<file path="src/rtl/input_sequencer_if.sv">
// Handshake/bus bundle for input_sequencer: button, restart and operand inputs
// plus the registered status and operand outputs.
interface input_sequencer_if #(
  parameter int WIDTH   = 8,
  parameter int NUM_OPS = 2,
  parameter int STEPW   = 8
);
  localparam int CW = $clog2(NUM_OPS + 1);

  logic                     en;
  logic                     clr;
  logic [WIDTH-1:0]         din;
  logic [CW-1:0]            control;
  logic                     cap;
  logic                     op_valid;
  logic [NUM_OPS*WIDTH-1:0] ops_flat;
  logic                     step;
  logic [STEPW-1:0]         step_cnt;

  modport master (
    output en, clr, din,
    input  control, cap, op_valid, ops_flat, step, step_cnt
  );

  modport slave (
    input  en, clr, din,
    output control, cap, op_valid, ops_flat, step, step_cnt
  );
endinterface

</file>
<file path="src/rtl/input_sequencer.sv">
// Operand-entry and stepping controller driven by a synchronised push-button.
// Optional debounce filter is compiled in with INPUT_SEQUENCER_DEBOUNCE_EN.
module input_sequencer #(
  parameter int WIDTH     = 8,
  parameter int NUM_OPS   = 2,
  parameter int STEPW     = 8,
  parameter int DB_CYCLES = 4
) (
  input  logic               clk,
  input  logic               rst,
  input_sequencer_if.slave   bus
);
  localparam int OPW = NUM_OPS * WIDTH;
  localparam int CW  = $clog2(NUM_OPS + 1);
  localparam logic [CW-1:0] LAST_OP = CW'(NUM_OPS - 1);

  typedef enum logic [1:0] {
    IDLE = 2'd0,
    LOAD = 2'd1,
    RUN  = 2'd2
  } state_t;

  if (NUM_OPS < 1 || NUM_OPS > 15 || DB_CYCLES < 1 || DB_CYCLES > 65535) begin : g_bad_params
    $error("input_sequencer: parameter out of legal range");
  end

  logic en_s1_r, en_s2_r, en_last_r;
  logic en_c_s, ev_s;

  // Two-flop synchroniser and edge history; clr deliberately leaves these alone
  always_ff @(posedge clk) begin
    if (rst) begin
      en_s1_r   <= 1'b0;
      en_s2_r   <= 1'b0;
      en_last_r <= 1'b0;
    end else begin
      en_s1_r   <= bus.en;
      en_s2_r   <= en_s1_r;
      en_last_r <= en_c_s;
    end
  end

`ifdef INPUT_SEQUENCER_DEBOUNCE_EN
  localparam logic [15:0] DB_LIMIT = 16'(DB_CYCLES);
  logic [15:0] db_cnt_r;
  logic        en_f_r;

  // Filtered level flips only after a sustained disagreement; any agreement restarts the count
  always_ff @(posedge clk) begin
    if (rst) begin
      db_cnt_r <= 16'd0;
      en_f_r   <= 1'b0;
    end else if (en_s2_r == en_f_r) begin
      db_cnt_r <= 16'd0;
    end else if (db_cnt_r == DB_LIMIT) begin
      db_cnt_r <= 16'd0;
      en_f_r   <= en_s2_r;
    end else begin
      db_cnt_r <= db_cnt_r + 16'd1;
    end
  end

  assign en_c_s = en_f_r;
`else
  assign en_c_s = en_s2_r;
`endif

  assign ev_s = en_c_s & ~en_last_r;

  state_t           state_r, state_nxt;
  logic [CW-1:0]    control_r, control_nxt;
  logic             cap_r, cap_nxt;
  logic             op_valid_r, op_valid_nxt;
  logic [OPW-1:0]   ops_r, ops_nxt;
  logic             step_r, step_nxt;
  logic [STEPW-1:0] step_cnt_r, step_cnt_nxt;

  // Sequencer state and registered outputs
  always_ff @(posedge clk) begin
    if (rst) begin
      state_r    <= IDLE;
      control_r  <= '0;
      cap_r      <= 1'b0;
      op_valid_r <= 1'b0;
      ops_r      <= '0;
      step_r     <= 1'b0;
      step_cnt_r <= '0;
    end else begin
      state_r    <= state_nxt;
      control_r  <= control_nxt;
      cap_r      <= cap_nxt;
      op_valid_r <= op_valid_nxt;
      ops_r      <= ops_nxt;
      step_r     <= step_nxt;
      step_cnt_r <= step_cnt_nxt;
    end
  end

  // Next-state logic; clr outranks a coincident event, which is then dropped
  always_comb begin
    state_nxt    = state_r;
    control_nxt  = control_r;
    cap_nxt      = 1'b0;
    op_valid_nxt = op_valid_r;
    ops_nxt      = ops_r;
    step_nxt     = 1'b0;
    step_cnt_nxt = step_cnt_r;
    if (bus.clr) begin
      state_nxt    = IDLE;
      control_nxt  = '0;
      op_valid_nxt = 1'b0;
      ops_nxt      = '0;
      step_cnt_nxt = '0;
    end else if (ev_s) begin
      case (state_r)
        IDLE, LOAD: begin
          // control is 0 in IDLE, so one slot expression covers both states
          ops_nxt[int'(control_r)*WIDTH +: WIDTH] = bus.din;
          cap_nxt     = 1'b1;
          control_nxt = control_r + CW'(1);
          if (control_r == LAST_OP) begin
            state_nxt    = RUN;
            op_valid_nxt = 1'b1;
          end else begin
            state_nxt = LOAD;
          end
        end
        RUN: begin
          step_nxt     = 1'b1;
          step_cnt_nxt = step_cnt_r + STEPW'(1);
        end
        default: begin
          state_nxt = IDLE;
        end
      endcase
    end else begin
      state_nxt = state_r;
    end
  end

  assign bus.control  = control_r;
  assign bus.cap      = cap_r;
  assign bus.op_valid = op_valid_r;
  assign bus.ops_flat = ops_r;
  assign bus.step     = step_r;
  assign bus.step_cnt = step_cnt_r;
endmodule

</file>
<file path="src/flat_wrapper.sv">
// flat-port wrapper written by rule: the top's interface ports become plain ports
module input_sequencer_flat 
#(
  parameter int WIDTH     = 8,
  parameter int NUM_OPS   = 2,
  parameter int STEPW     = 8,
  parameter int DB_CYCLES = 4
)
  (clk, rst, bus_en, bus_clr, bus_din, bus_control, bus_cap, bus_op_valid, bus_ops_flat, bus_step, bus_step_cnt);
  input_sequencer_if #(.WIDTH(WIDTH), .NUM_OPS(NUM_OPS), .STEPW(STEPW)) bus_i ();
  input  logic clk;
  input  logic rst;
  input wire logic [$bits(bus_i.en)-1:0] bus_en;
  input wire logic [$bits(bus_i.clr)-1:0] bus_clr;
  input wire logic [$bits(bus_i.din)-1:0] bus_din;
  output wire logic [$bits(bus_i.control)-1:0] bus_control;
  output wire logic [$bits(bus_i.cap)-1:0] bus_cap;
  output wire logic [$bits(bus_i.op_valid)-1:0] bus_op_valid;
  output wire logic [$bits(bus_i.ops_flat)-1:0] bus_ops_flat;
  output wire logic [$bits(bus_i.step)-1:0] bus_step;
  output wire logic [$bits(bus_i.step_cnt)-1:0] bus_step_cnt;
  assign bus_i.en = bus_en;
  assign bus_i.clr = bus_clr;
  assign bus_i.din = bus_din;
  assign bus_control = bus_i.control;
  assign bus_cap = bus_i.cap;
  assign bus_op_valid = bus_i.op_valid;
  assign bus_ops_flat = bus_i.ops_flat;
  assign bus_step = bus_i.step;
  assign bus_step_cnt = bus_i.step_cnt;
  input_sequencer #(.WIDTH(WIDTH), .NUM_OPS(NUM_OPS), .STEPW(STEPW), .DB_CYCLES(DB_CYCLES)) u_core (.clk(clk), .rst(rst), .bus(bus_i));
endmodule
</file>
<file path="config.mk">
export PLATFORM = asap7
export DESIGN_NAME = input_sequencer_flat
export DESIGN_NICKNAME = d
export VERILOG_FILES = /design/src/rtl/input_sequencer_if.sv /design/src/rtl/input_sequencer.sv /design/src/flat_wrapper.sv
export SDC_FILE = /design/constraint.sdc
export NUM_CORES = 1
export LEC_CHECK = 0
export BUFFER_PORTS_ARGS = -buffer_cell BUFx2_ASAP7_75t_R
export CAP_MARGIN = 40
export CORE_MARGIN = 1.5
export CORE_UTILIZATION = 30
export CORNER = TC
export CTS_BUF_LIST = BUFx4_ASAP7_75t_R
export DETAILED_ROUTE_END_ITERATION = 16
export PLACE_DENSITY_LB_ADDON = 0.15
export SLEW_MARGIN = 20
export SYNTH_ARGS = -nofsm -noshare
export SYNTH_HDL_FRONTEND = slang
export SYNTH_SLANG_ARGS = --single-unit
</file>
<file path="constraint.sdc">
# times in ps, capacitances in fF
create_clock -name clk -period 370 [get_ports clk]
set_input_delay 18.5 -clock clk [delete_from_list [all_inputs] [get_ports clk]]
set_output_delay 18.5 -clock clk [all_outputs]
set_load 1 [all_outputs]
</file>
* Word-level counts from Yosys, hierarchy flattened
Index checks and enable logic that the tools add are counted.
** Storage, ports and cells
- Output and inout port bits :: 29
- Register bits after elaboration :: 34
- Bits of input ports :: 12
** Cells by class
- Add/sub/neg operators :: 3
- Shift operators :: 2
- Equality and inequality tests :: 3
- Muxes and demuxes :: 5
- Bitwise logic cells :: 4
- Reduce and logical (&&, ||, !) cells :: 8
** Operator list (number)
- negation 5 -> 33 bit :: 1
- variable shift 8 x 33 -> 16 bit, first input constant :: 1
- variable part select 8 x 33 -> 16 bit :: 1
- bitwise mux 16 bit :: 1
- adder 8 x 1 -> 8 bit, second input constant :: 1
- AND reduction 2 bit :: 3
- == test 2 x 1 -> 1 bit, second input constant :: 2
- one-hot mux 2 bit (2 select lines) :: 1
- OR reduction 2 bit :: 2
- inverter 1 bit :: 3
- AND reduction 3 bit :: 1
- OR reduction 3 bit :: 1
- adder 2 x 1 -> 2 bit, second input constant :: 1
- == test 2 bit, second input constant :: 1
- logical NOT 2 bit :: 1
- two-way mux 1 bit :: 2
- two-way mux 2 bit :: 1
- AND 1 bit :: 1

* Longest topological paths before layout
Gate-level depths: netlist of run 1.
- Word-level depth :: 4
- Depth in mapped cells :: 6
- Mapped depth without buffers :: 4

* Worst setup path after synthesis of run 1
No wires, ideal clock.
- Kind :: flip-flop to flip-flop
- Start point :: register u_core.state_r[1]
- End point :: register u_core.ops_r[14] (netlist: u_core.bus.ops_flat[14])
- Arrival :: 209.2 ps
- Required time :: 349.9 ps
- Clock period less this slack :: 229.4 ps
- Path buffers :: 2
- Stages on the path, launching flop included :: 7
- Path slack :: 140.6 ps
- Path through :: DFFHQNx1 > NAND3x1 > OR3x1 > BUFx3 > BUFx2 > NAND2x1 > OA211x2
** On the way
- Word-level cells in the longest chain between the ends :: 3
** Ends and longest elaborated chain
- start: declaration :: line input_sequencer.sv:70 : state_t state_r, state_nxt;
- start signal: assignment :: line input_sequencer.sv:89 : state_r <= state_nxt;
- == test 2 x 1 -> 1 bit or logical NOT 2 bit (tied branches) :: line input_sequencer.sv:115 : case (state_r)
- OR reduction 2 bit * :: line input_sequencer.sv:115
- AND reduction 2 bit (no line) *
- end signal: assignment :: line input_sequencer.sv:93 : ops_r <= ops_nxt;
- end: declaration :: line input_sequencer.sv:74 : logic [OPW-1:0] ops_r, ops_nxt;
Mark *: on every way between the ends. The rest lies on a longest branch, timed or not.
A chain may end at the register's enable or synchronous reset.

* Final worst setup path of run 1
- Start point :: register u_core.state_r[1]
- End point :: register u_core.ops_r[0] (netlist: u_core.bus.ops_flat[0])
The elaborated chain is that of the path after synthesis.

==> out/qor.yml, run 1 <==
vias: 1489
slew_viol_final: 0
drive_gt1_share_pct: 45.3
max_stage_delay_ps: 79
cts_sinks: 34
diodes: 0
fmax_mhz: 4130
cts-htree-levels: 2
syn_to_final_growth_pct: 27.2
placedCellCount: 252
synth-compound-area-share_pct: 16.1
synth_comb_area_leader: "simple AND/OR/NAND/NOR gates"
drt-total-wl_um: 395
dp_hpwl_um: 297
ios: 41
grt_max_degree: 30
yosysWarnings: 1
cellPowerDensity_nw_per_um2: 7050
dieArea_um2: 128
syn_avg_cell_area_um2: 0.129
synthCells: 160
cts_resized: 0
critPathCaptureType: "flip-flop"
viasPerCell: 5.47
clk_pin_slew_ps: 21
start_util_pct: 30.9
slew_headroom_pct: 45.9
synth_xor_xnor_area_share_pct: 2.32
yosysTopAreaCellShare_pct: 47.9
hold_buffers: 13
place_ws_ps: 125
postCtsSetupRepairBufs: 0
die_y_um: 11.3
nFillCells: 326
fp.dieW_um: 11.3
drt_pass1_iterations: 2
ys_seq_elements: 34
synth-adder-area-share_pct: 0
skew_ps: 3.34
netlist_area_um2: 20.7
drc_errors: 0
post-route-worst-setup-slack_ps: 128
antenna_left: 0
worstSetupPathType: "reg -> reg"
min_path_type: "in -> reg"
synth.area.top_cells: "DFFHQNx1 48%, OA211x2 9.0%, NAND2x1 7.6%"
period_share_pct: 65.5
cts_tree: "built"
grt_setup_unrepaired: "no"
cts-root-buf: "BUFx4"
drv_cap: 0
fin_area_um2: 26.3
synth_cell_types: 25
setup_viol: 0
setup_tns_ps: 0
multi_input_area_um2: 8.62
drtIter0Drc: 32
cp_max_fo: 16
crit_family: "simple AND/OR/NAND/NOR gates"
insertion_delay_ps: 55
portBuffers: 40
cts_made_buffers: 5
critPathLaunchType: "flip-flop"
placementRows: 30
grt_pass1_vias: 1465
routedWlPerCell_um: 1.45
arrival_ps: 285
power_leakage_nw: 24.3
cp.buffers_inverters: 0
syn_nets: 172
total_power_mw: 0.186
async_reset_ff_share_pct: 0
grt_pass1_wl_um: 635
tightestPinTransition_ps: 173
ir_worst_vdd_mv: 2.07
fin_util_pct: 39.3
yosysTopAreaCell: "DFFHQNx1"
holdWs_ps: 7.38
fin_nets: 224
timing_hold_violations_final: 0
final_cells: 272
seq_area_um2: 9.91
cp_slowest_cell: "OR3x1"
synth.top_cells.by_count: "34 x DFFHQNx1, 34 x INVx1, 18 x NAND2x1"
cp_cell_sequence: "NAND3x1, OR3x1, NAND2x1, OA211x2"
grt-ovfl-total: 0
clock_path_buffers: 2
grtUsageTotal_pct: 3.96
status: "finished clean"
yosysSeqAreaShare_pct: 47.9
required_ps: 413
synth_top_flop_cell: "DFFHQNx1"
globalplace.congestion: 0.491
dpl_cell_area_um2: 24.7
fin_crit_ps: 242
synth-simple-area-share_pct: 23.2
core-area_um2: 66.9
## metal layers
layer | track usage (%) | vias to the layer above | wire length [um]
M3 | 7.90 | 79 | 190
M2 | 7.97 | 763 | 152
M7 | 0 | - | 0
M5 | 1.49 | 0 | 18
M4 | 2.01 | 29 | 33
M1 | - | 618 | -
M6 | 0 | 0 | 0
## worst min-delay path, delay by kind of cell
| family | cells | cell delay [ps] |
|---|---|---|
| buffers and inverters | 3 | 40 |
| and+or+nand+nor | 1 | 19 |
## final timing paths
kind                          start                endpoint  slack, ps  cells past startpoint
setup / recovery  u_core.state_r[1]  u_core.bus.ops_flat[0]        128                      4
hold / removal                  rst          u_core.en_s1_r          7                      4
setup reg to reg  u_core.state_r[1]  u_core.bus.ops_flat[0]        128                      4
hold reg to reg      u_core.en_s1_r           u_core.en_c_s         49                      1
## logic make-up after synthesis
kind of cell	after synthesis
compound gates	29
simple gates	51
buf+inv	43
flops	34
xor+xnor	3
## area by class of cell
class | instances | share of cell area [%]
Clock buffer | 5 | 1.94
Multi-Input combinational cell | 83 | 32.7
Clock inverter | 2 | 0.498
Timing Repair Buffer | 53 | 14.7
Inverter | 35 | 5.87
Tap cell | 60 | 6.64
Sequential cell | 34 | 37.7
## state kept, by name, summed over array words and instances, names as in the netlist
register	flops
u_core.en_last_r	1
u_core.bus.control	2
u_core.bus.op_valid	1
u_core.bus.cap	1
u_core.state_r	2
u_core.bus.step	1
u_core.en_c_s	1
u_core.bus.ops_flat	16
u_core.bus.step_cnt	8
u_core.en_s1_r	1
## where the power goes
part           total (mW)  switching [mW]  internal, mW
sequential          0.111         0.00115         0.110
combinational      0.0124         0.00586       0.00650
clock              0.0624          0.0361        0.0263
total               0.186          0.0432         0.142
## cell usage in the layout (no fill, tap or decap), types with 5 or more instances in the layout
| cell | count |
|---|---|
| AND2x2 | 6 |
| BUFx2 | 53 |
| BUFx4 | 5 |
| DFFHQNx1 | 34 |
| INVx1 | 34 |
| NAND2x1 | 18 |
| NOR2x1 | 5 |
| OA211x2 | 16 |
| OA21x2 | 6 |
| OR3x1 | 5 |
Note: power is estimated with default switching activity, not from simulation.
==> run 2: changes to the inputs <==
==> constraint.sdc (replaced) <==
# times in ps, capacitances in fF
create_clock -name clk -period 229 [get_ports clk]
set_input_delay 11.45 -clock clk [delete_from_list [all_inputs] [get_ports clk]]
set_output_delay 11.45 -clock clk [all_outputs]
set_load 1 [all_outputs]
==> run 2 against run 1 <==
Effect of this change: setup slack got worse by 120 ps; via count rose by 1.9%; total power rose by 65%; critical endpoint is now u_core.bus.step_cnt[6]; largest cell class unchanged; largest power group unchanged.
==> out/qor.yml, run 2 (synthesis results as in run 1) <==
worstHoldStart: "rst"
setup_tns_ps: 0
rr_worst_depth: 4
die_y_um: 11.3
setup_viol: 0
required_ps: 283
fin_crit_ps: 221
drtIter0Drc: 61
routedWlPerCell_um: 1.45
placementRows: 30
grt_pass1_wl_um: 657
worstSetupPathType: "reg -> reg"
m2Wirelength_um: 168
skew_ps: 3.05
core-area_um2: 66.9
cts_made_buffers: 5
ios: 41
rrSetupSlack_ps: 8
drv_cap: 0
critPathCaptureType: "flip-flop"
final_common_cell: "BUFx2"
start_util_pct: 30.9
total_power_mw: 0.306
cp_cell_sequence: "OR3x1, OR5x1, OR5x1, AND3x2"
antenna_left: 0
drive_gt1_share_pct: 48.2
critPathLaunchType: "flip-flop"
slew_headroom_pct: 70.5
cp_max_fo: 4
grt_pass1_vias: 1478
min_to: "u_core.en_s1_r"
status: "finished clean"
timing_hold_violations_final: 0
tightestPinTransition_ps: 94.4
crit_family: "simple AND/OR/NAND/NOR gates"
min_path_type: "in -> reg"
cts_sinks: 34
nFillCells: 347
clock_path_buffers: 2
seq_area_um2: 9.91
m3_length_um: 185
insertion_delay_ps: 55
syn_to_final_growth_pct: 33.2
fmax_mhz: 4520
ir_worst_vdd_mv: 2.72
arrival_ps: 275
globalplace.congestion: 0.500
dieArea_um2: 128
cts-root-buf: "BUFx4"
cp_slowest_cell: "OR5x1"
cpMostUsedCell: "OR5x1"
largest_reg_flops: 16
fin_util_pct: 41.2
grt-ovfl-total: 0
slew_viol_final: 0
dp_hpwl_um: 313
viasPerCell: 5.34
drc_errors: 0
diodes: 0
period_share_pct: 96.5
max_stage_delay_ps: 59
cts-htree-levels: 2
cts_resized: 0
fin_nets: 235
vias: 1517
drt-total-wl_um: 411
r2r_end: "u_core.bus.step_cnt[6]"
clk_pin_slew_ps: 22
grt_max_degree: 17
grt_setup_unrepaired: "no"
drt_pass1_iterations: 4
timing.rr.start: "u_core.bus.step_cnt[0]"
cts_tree: "built"
multi_input_area_um2: 8.62
final_cell_mix: "53 x BUFx2, 34 x INVx1, 34 x DFFHQNx1"
fp.dieW_um: 11.3
cellPowerDensity_nw_per_um2: 11100
grtUsageTotal_pct: 4.04
cp.buffers_inverters: 0
power_leakage_nw: 27.1
holdWs_ps: 1.96
m4_length_um: 40
portBuffers: 40
whs_path_depth: 4
run 2: worst max path at each step:
stage,from,end,slack [ps],cells past startpoint
after global routing,u_core.state_r[1],u_core.bus.step_cnt[5],4,4
after detailed placement,u_core.bus.step_cnt[1],u_core.bus.step_cnt[6],4,4
after CTS,u_core.bus.step_cnt[1],u_core.bus.step_cnt[6],1,4
after global placement,u_core.bus.step_cnt[1],u_core.bus.step_cnt[6],6,4
final,u_core.bus.step_cnt[0],u_core.bus.step_cnt[6],8,4
after floorplan,u_core.bus.step_cnt[0],u_core.bus.step_cnt[6],3,4
run 2: repair_timing:
item,4_1_cts,5_1_grt
hold buffers,13,0
setup buffers,0,1
setup endpoints to repair,0,1
endpoints found under the hold margin,21,0
run 2: final cells by class:
cell class | count | area share, %
clock buffers | 5 | 1.85
flip-flops and latches | 34 | 35.9
multi-input cells | 83 | 31.2
repair buffers | 64 | 18.3
well taps | 60 | 6.34
clock inverters | 3 | 0.687
inverters | 35 | 5.60
run 2: routing by layer:
| layer | vias to the layer above | share of wire [%] | GRT usage, % |
|---|---|---|---|
| M1 | 641 | - | - |
| M2 | 775 | 41 | 8.42 |
| M3 | 75 | 45 | 7.54 |
| M4 | 26 | 9.7 | 2.30 |
| M5 | 0 | 3.9 | 1.62 |
| M6 | 0 | 0 | 0 |
| M7 | - | 0 | 0 |
run 2: metrics by stage:
stage	instance area [um^2]	worst slack [ps]	instances
after floorplan	20.7	3.46	160
after global placement	25.9	5.61	262
after detailed placement	25.9	4.04	262
after CTS	27.5	1.40	283
after global routing	27.6	3.89	284
final	27.6	7.92	284
run 2: where the power goes:
| group | leakage [nW] | internal (mW) | switching [mW] |
|---|---|---|---|
| Combinational | 18.8 | 0.0121 | 0.0102 |
| Clock | 0.776 | 0.0435 | 0.0617 |
| Sequential | 7.47 | 0.177 | 0.00159 |
| Total | 27.1 | 0.233 | 0.0735 |
run 2: worst reg2reg max path: cells and delay by family, from the launching register on:
| family | cells | stage delay (ps) |
|---|---|---|
| flops | 1 | 59 |
| simple gates | 4 | 161 |
==> run 3: changes to the inputs <==
--- a/config.mk
+++ b/config.mk
@@ -6,7 +6,9 @@
 export NUM_CORES = 1
 export LEC_CHECK = 0
 export BUFFER_PORTS_ARGS = -buffer_cell BUFx2_ASAP7_75t_R
-export CAP_MARGIN = 40
+export CAP_MARGIN = 10
+export CELL_PAD_IN_SITES_DETAIL_PLACEMENT = 1
+export CELL_PAD_IN_SITES_GLOBAL_PLACEMENT = 1
 export CORE_MARGIN = 1.5
 export CORE_UTILIZATION = 30
 export CORNER = TC
==> run 3 against run 2 <==
Effect of this change: the run now ends with negative setup slack unresolved; combinational power about the same; routed wire length up 8.5%; non-clock buffer count up 2; core utilization up 0.13 points; clock-buffer cell count up 1; design area up 0.32%; largest power group unchanged.
==> out/qor.yml, run 3 (synthesis results as in run 1) <==
rrSetupSlack_ps: -0.6
cts_made_buffers: 5
grt_pass1_vias: 1616
final_cell_mix: "53 x BUFx2, 34 x INVx1, 34 x DFFHQNx1"
drt-total-wl_um: 446
cts_sinks: 34
drive_gt1_share_pct: 48.7
cts-htree-levels: 2
cts-root-buf: "BUFx4"
dp_hpwl_um: 340
antenna_left: 0
clk_pin_slew_ps: 21
ir_worst_vdd_mv: 2.83
cellPowerDensity_nw_per_um2: 11200
viasPerCell: 5.40
die_y_um: 11.3
grt_pass1_wl_um: 729
dieArea_um2: 128
ios: 41
critPathCaptureType: "flip-flop"
worstSetupPathType: "reg -> reg"
tightestPinTransition_ps: 57.4
drv_cap: 0
cp_max_fo: 4
core-area_um2: 66.9
grt_max_degree: 17
nFillCells: 456
slew_headroom_pct: 82.1
drc_errors: 0
fp.dieW_um: 11.3
period_share_pct: 100
fin_crit_ps: 230
cpMostUsedCell: "OR5x1"
placedCellCount: 263
grt-ovfl-total: 0
fin_nets: 237
cp_slowest_cell: "DFFHQNx1"
skew_ps: 3.01
place_ws_ps: -1.64
syn_to_final_growth_pct: 33.7
largest_reg_flops: 16
timing_hold_violations_final: 0
switching_share_pct: 22.9
fin_util_pct: 41.4
cts_resized: 0
insertion_delay_ps: 54
intPower_mw: 0.239
power_leakage_nw: 27.2
vias: 1544
power_frac_clock_pct: 35.0
diodes: 0
fmax_mhz: 4360
seq_power_share_pct: 57.7
globalplace.congestion: 0.514
arrival_ps: 281
post-route-worst-setup-slack_ps: -0.574
slew_viol_final: 0
placementRows: 30
top_layer: "M5"
grtUsageTotal_pct: 4.45
routedWlPerCell_um: 1.56
cts_tree: "built"
m4_length_um: 32
grt_setup_unrepaired: "yes"
setup_viol: 1
comb_power_share_pct: 7.3
violations: "negative setup slack"
required_ps: 281
m3_length_um: 215
max_stage_delay_ps: 64
cp_cell_sequence: "OR3x1, OR5x1, OR5x1, AND3x2"
clock_path_buffers: 2
critPathLaunchType: "flip-flop"
setup_tns_ps: -0.574
portBuffers: 40
final_common_cell: "BUFx2"
drtIter0Drc: 30
drt_pass1_iterations: 2
start_util_pct: 30.9
min_path_type: "in -> reg"
final_cells: 286
status: "complete, but fails checks"
p_switching_mw: 0.0708
m2Wirelength_um: 177
run 3: changes by cell type in the layout (fill, tap and decap cells not counted), sizes merged:
cell and change:
INV -1, BUF +3
run 3: repair_timing:
action / 4_1_cts / 5_1_grt
hold buffers: 13 / 0
setup buffers: 2 / 0
pin swaps: 1 / 3
setup endpoints to repair: 1 / 1
endpoints found under the hold margin: 21 / 0
gates cloned: 0 / 0
run 3: area by class of cell:
cell class                      count  area [um^2]  share of cell area (%)
Inverter                           35         1.55                    5.58
Sequential cell                    34         9.91                    35.8
Timing Repair Buffer               66         5.12                    18.5
Clock inverter                      2        0.117                   0.421
Clock buffer                        6        0.612                    2.21
Tap cell                           60         1.75                    6.32
Multi-Input combinational cell     83         8.62                    31.1
run 3: per-layer routing:
layer	global-route usage, %	vias up
M6	0	0
M2	8.72	808
M1	-	645
M7	0	-
M3	9.28	64
M5	1.49	0
M4	2.14	27
run 3: critical path: cells and delay by family (launching register included):
kind | cells | cell delay, ps
flops | 1 | 64
simple gates | 4 | 163
run 3: path summary, 6_finish.rpt:
| kind | start | end | cells after the start |
|---|---|---|---|
| max | u_core.bus.step_cnt[1] | u_core.bus.step_cnt[6] | 4 |
| min | rst | u_core.en_s1_r | 4 |
| max reg2reg | u_core.bus.step_cnt[1] | u_core.bus.step_cnt[6] | 4 |
| min reg2reg | u_core.en_s1_r | u_core.en_c_s | 1 |
run 3: power groups by stage:
stage	sequential [mW]	combinational, mW	clock, mW
3_3_place_gp	0.186	0.0187	0
3_5_place_dp	0.186	0.0190	0
2_1_floorplan	0.186	0.0116	0
6_report	0.179	0.0225	0.108
4_1_cts	0.179	0.0228	0.111
5_1_grt	0.178	0.0239	0.117
run 3: per-stage QoR:
| stage | hold WS (ps) | power, mW | instance area, um^2 |
|---|---|---|---|
| 2_1_floorplan | 6.95 | 0.197 | 20.7 |
| 4_1_cts | 1.20 | 0.313 | 27.7 |
| 3_5_place_dp | 33.5 | 0.205 | 25.8 |
| 3_3_place_gp | 32.8 | 0.205 | 25.8 |
| 5_1_grt | 1.72 | 0.319 | 27.7 |
| 6_report | 1.01 | 0.309 | 27.7 |
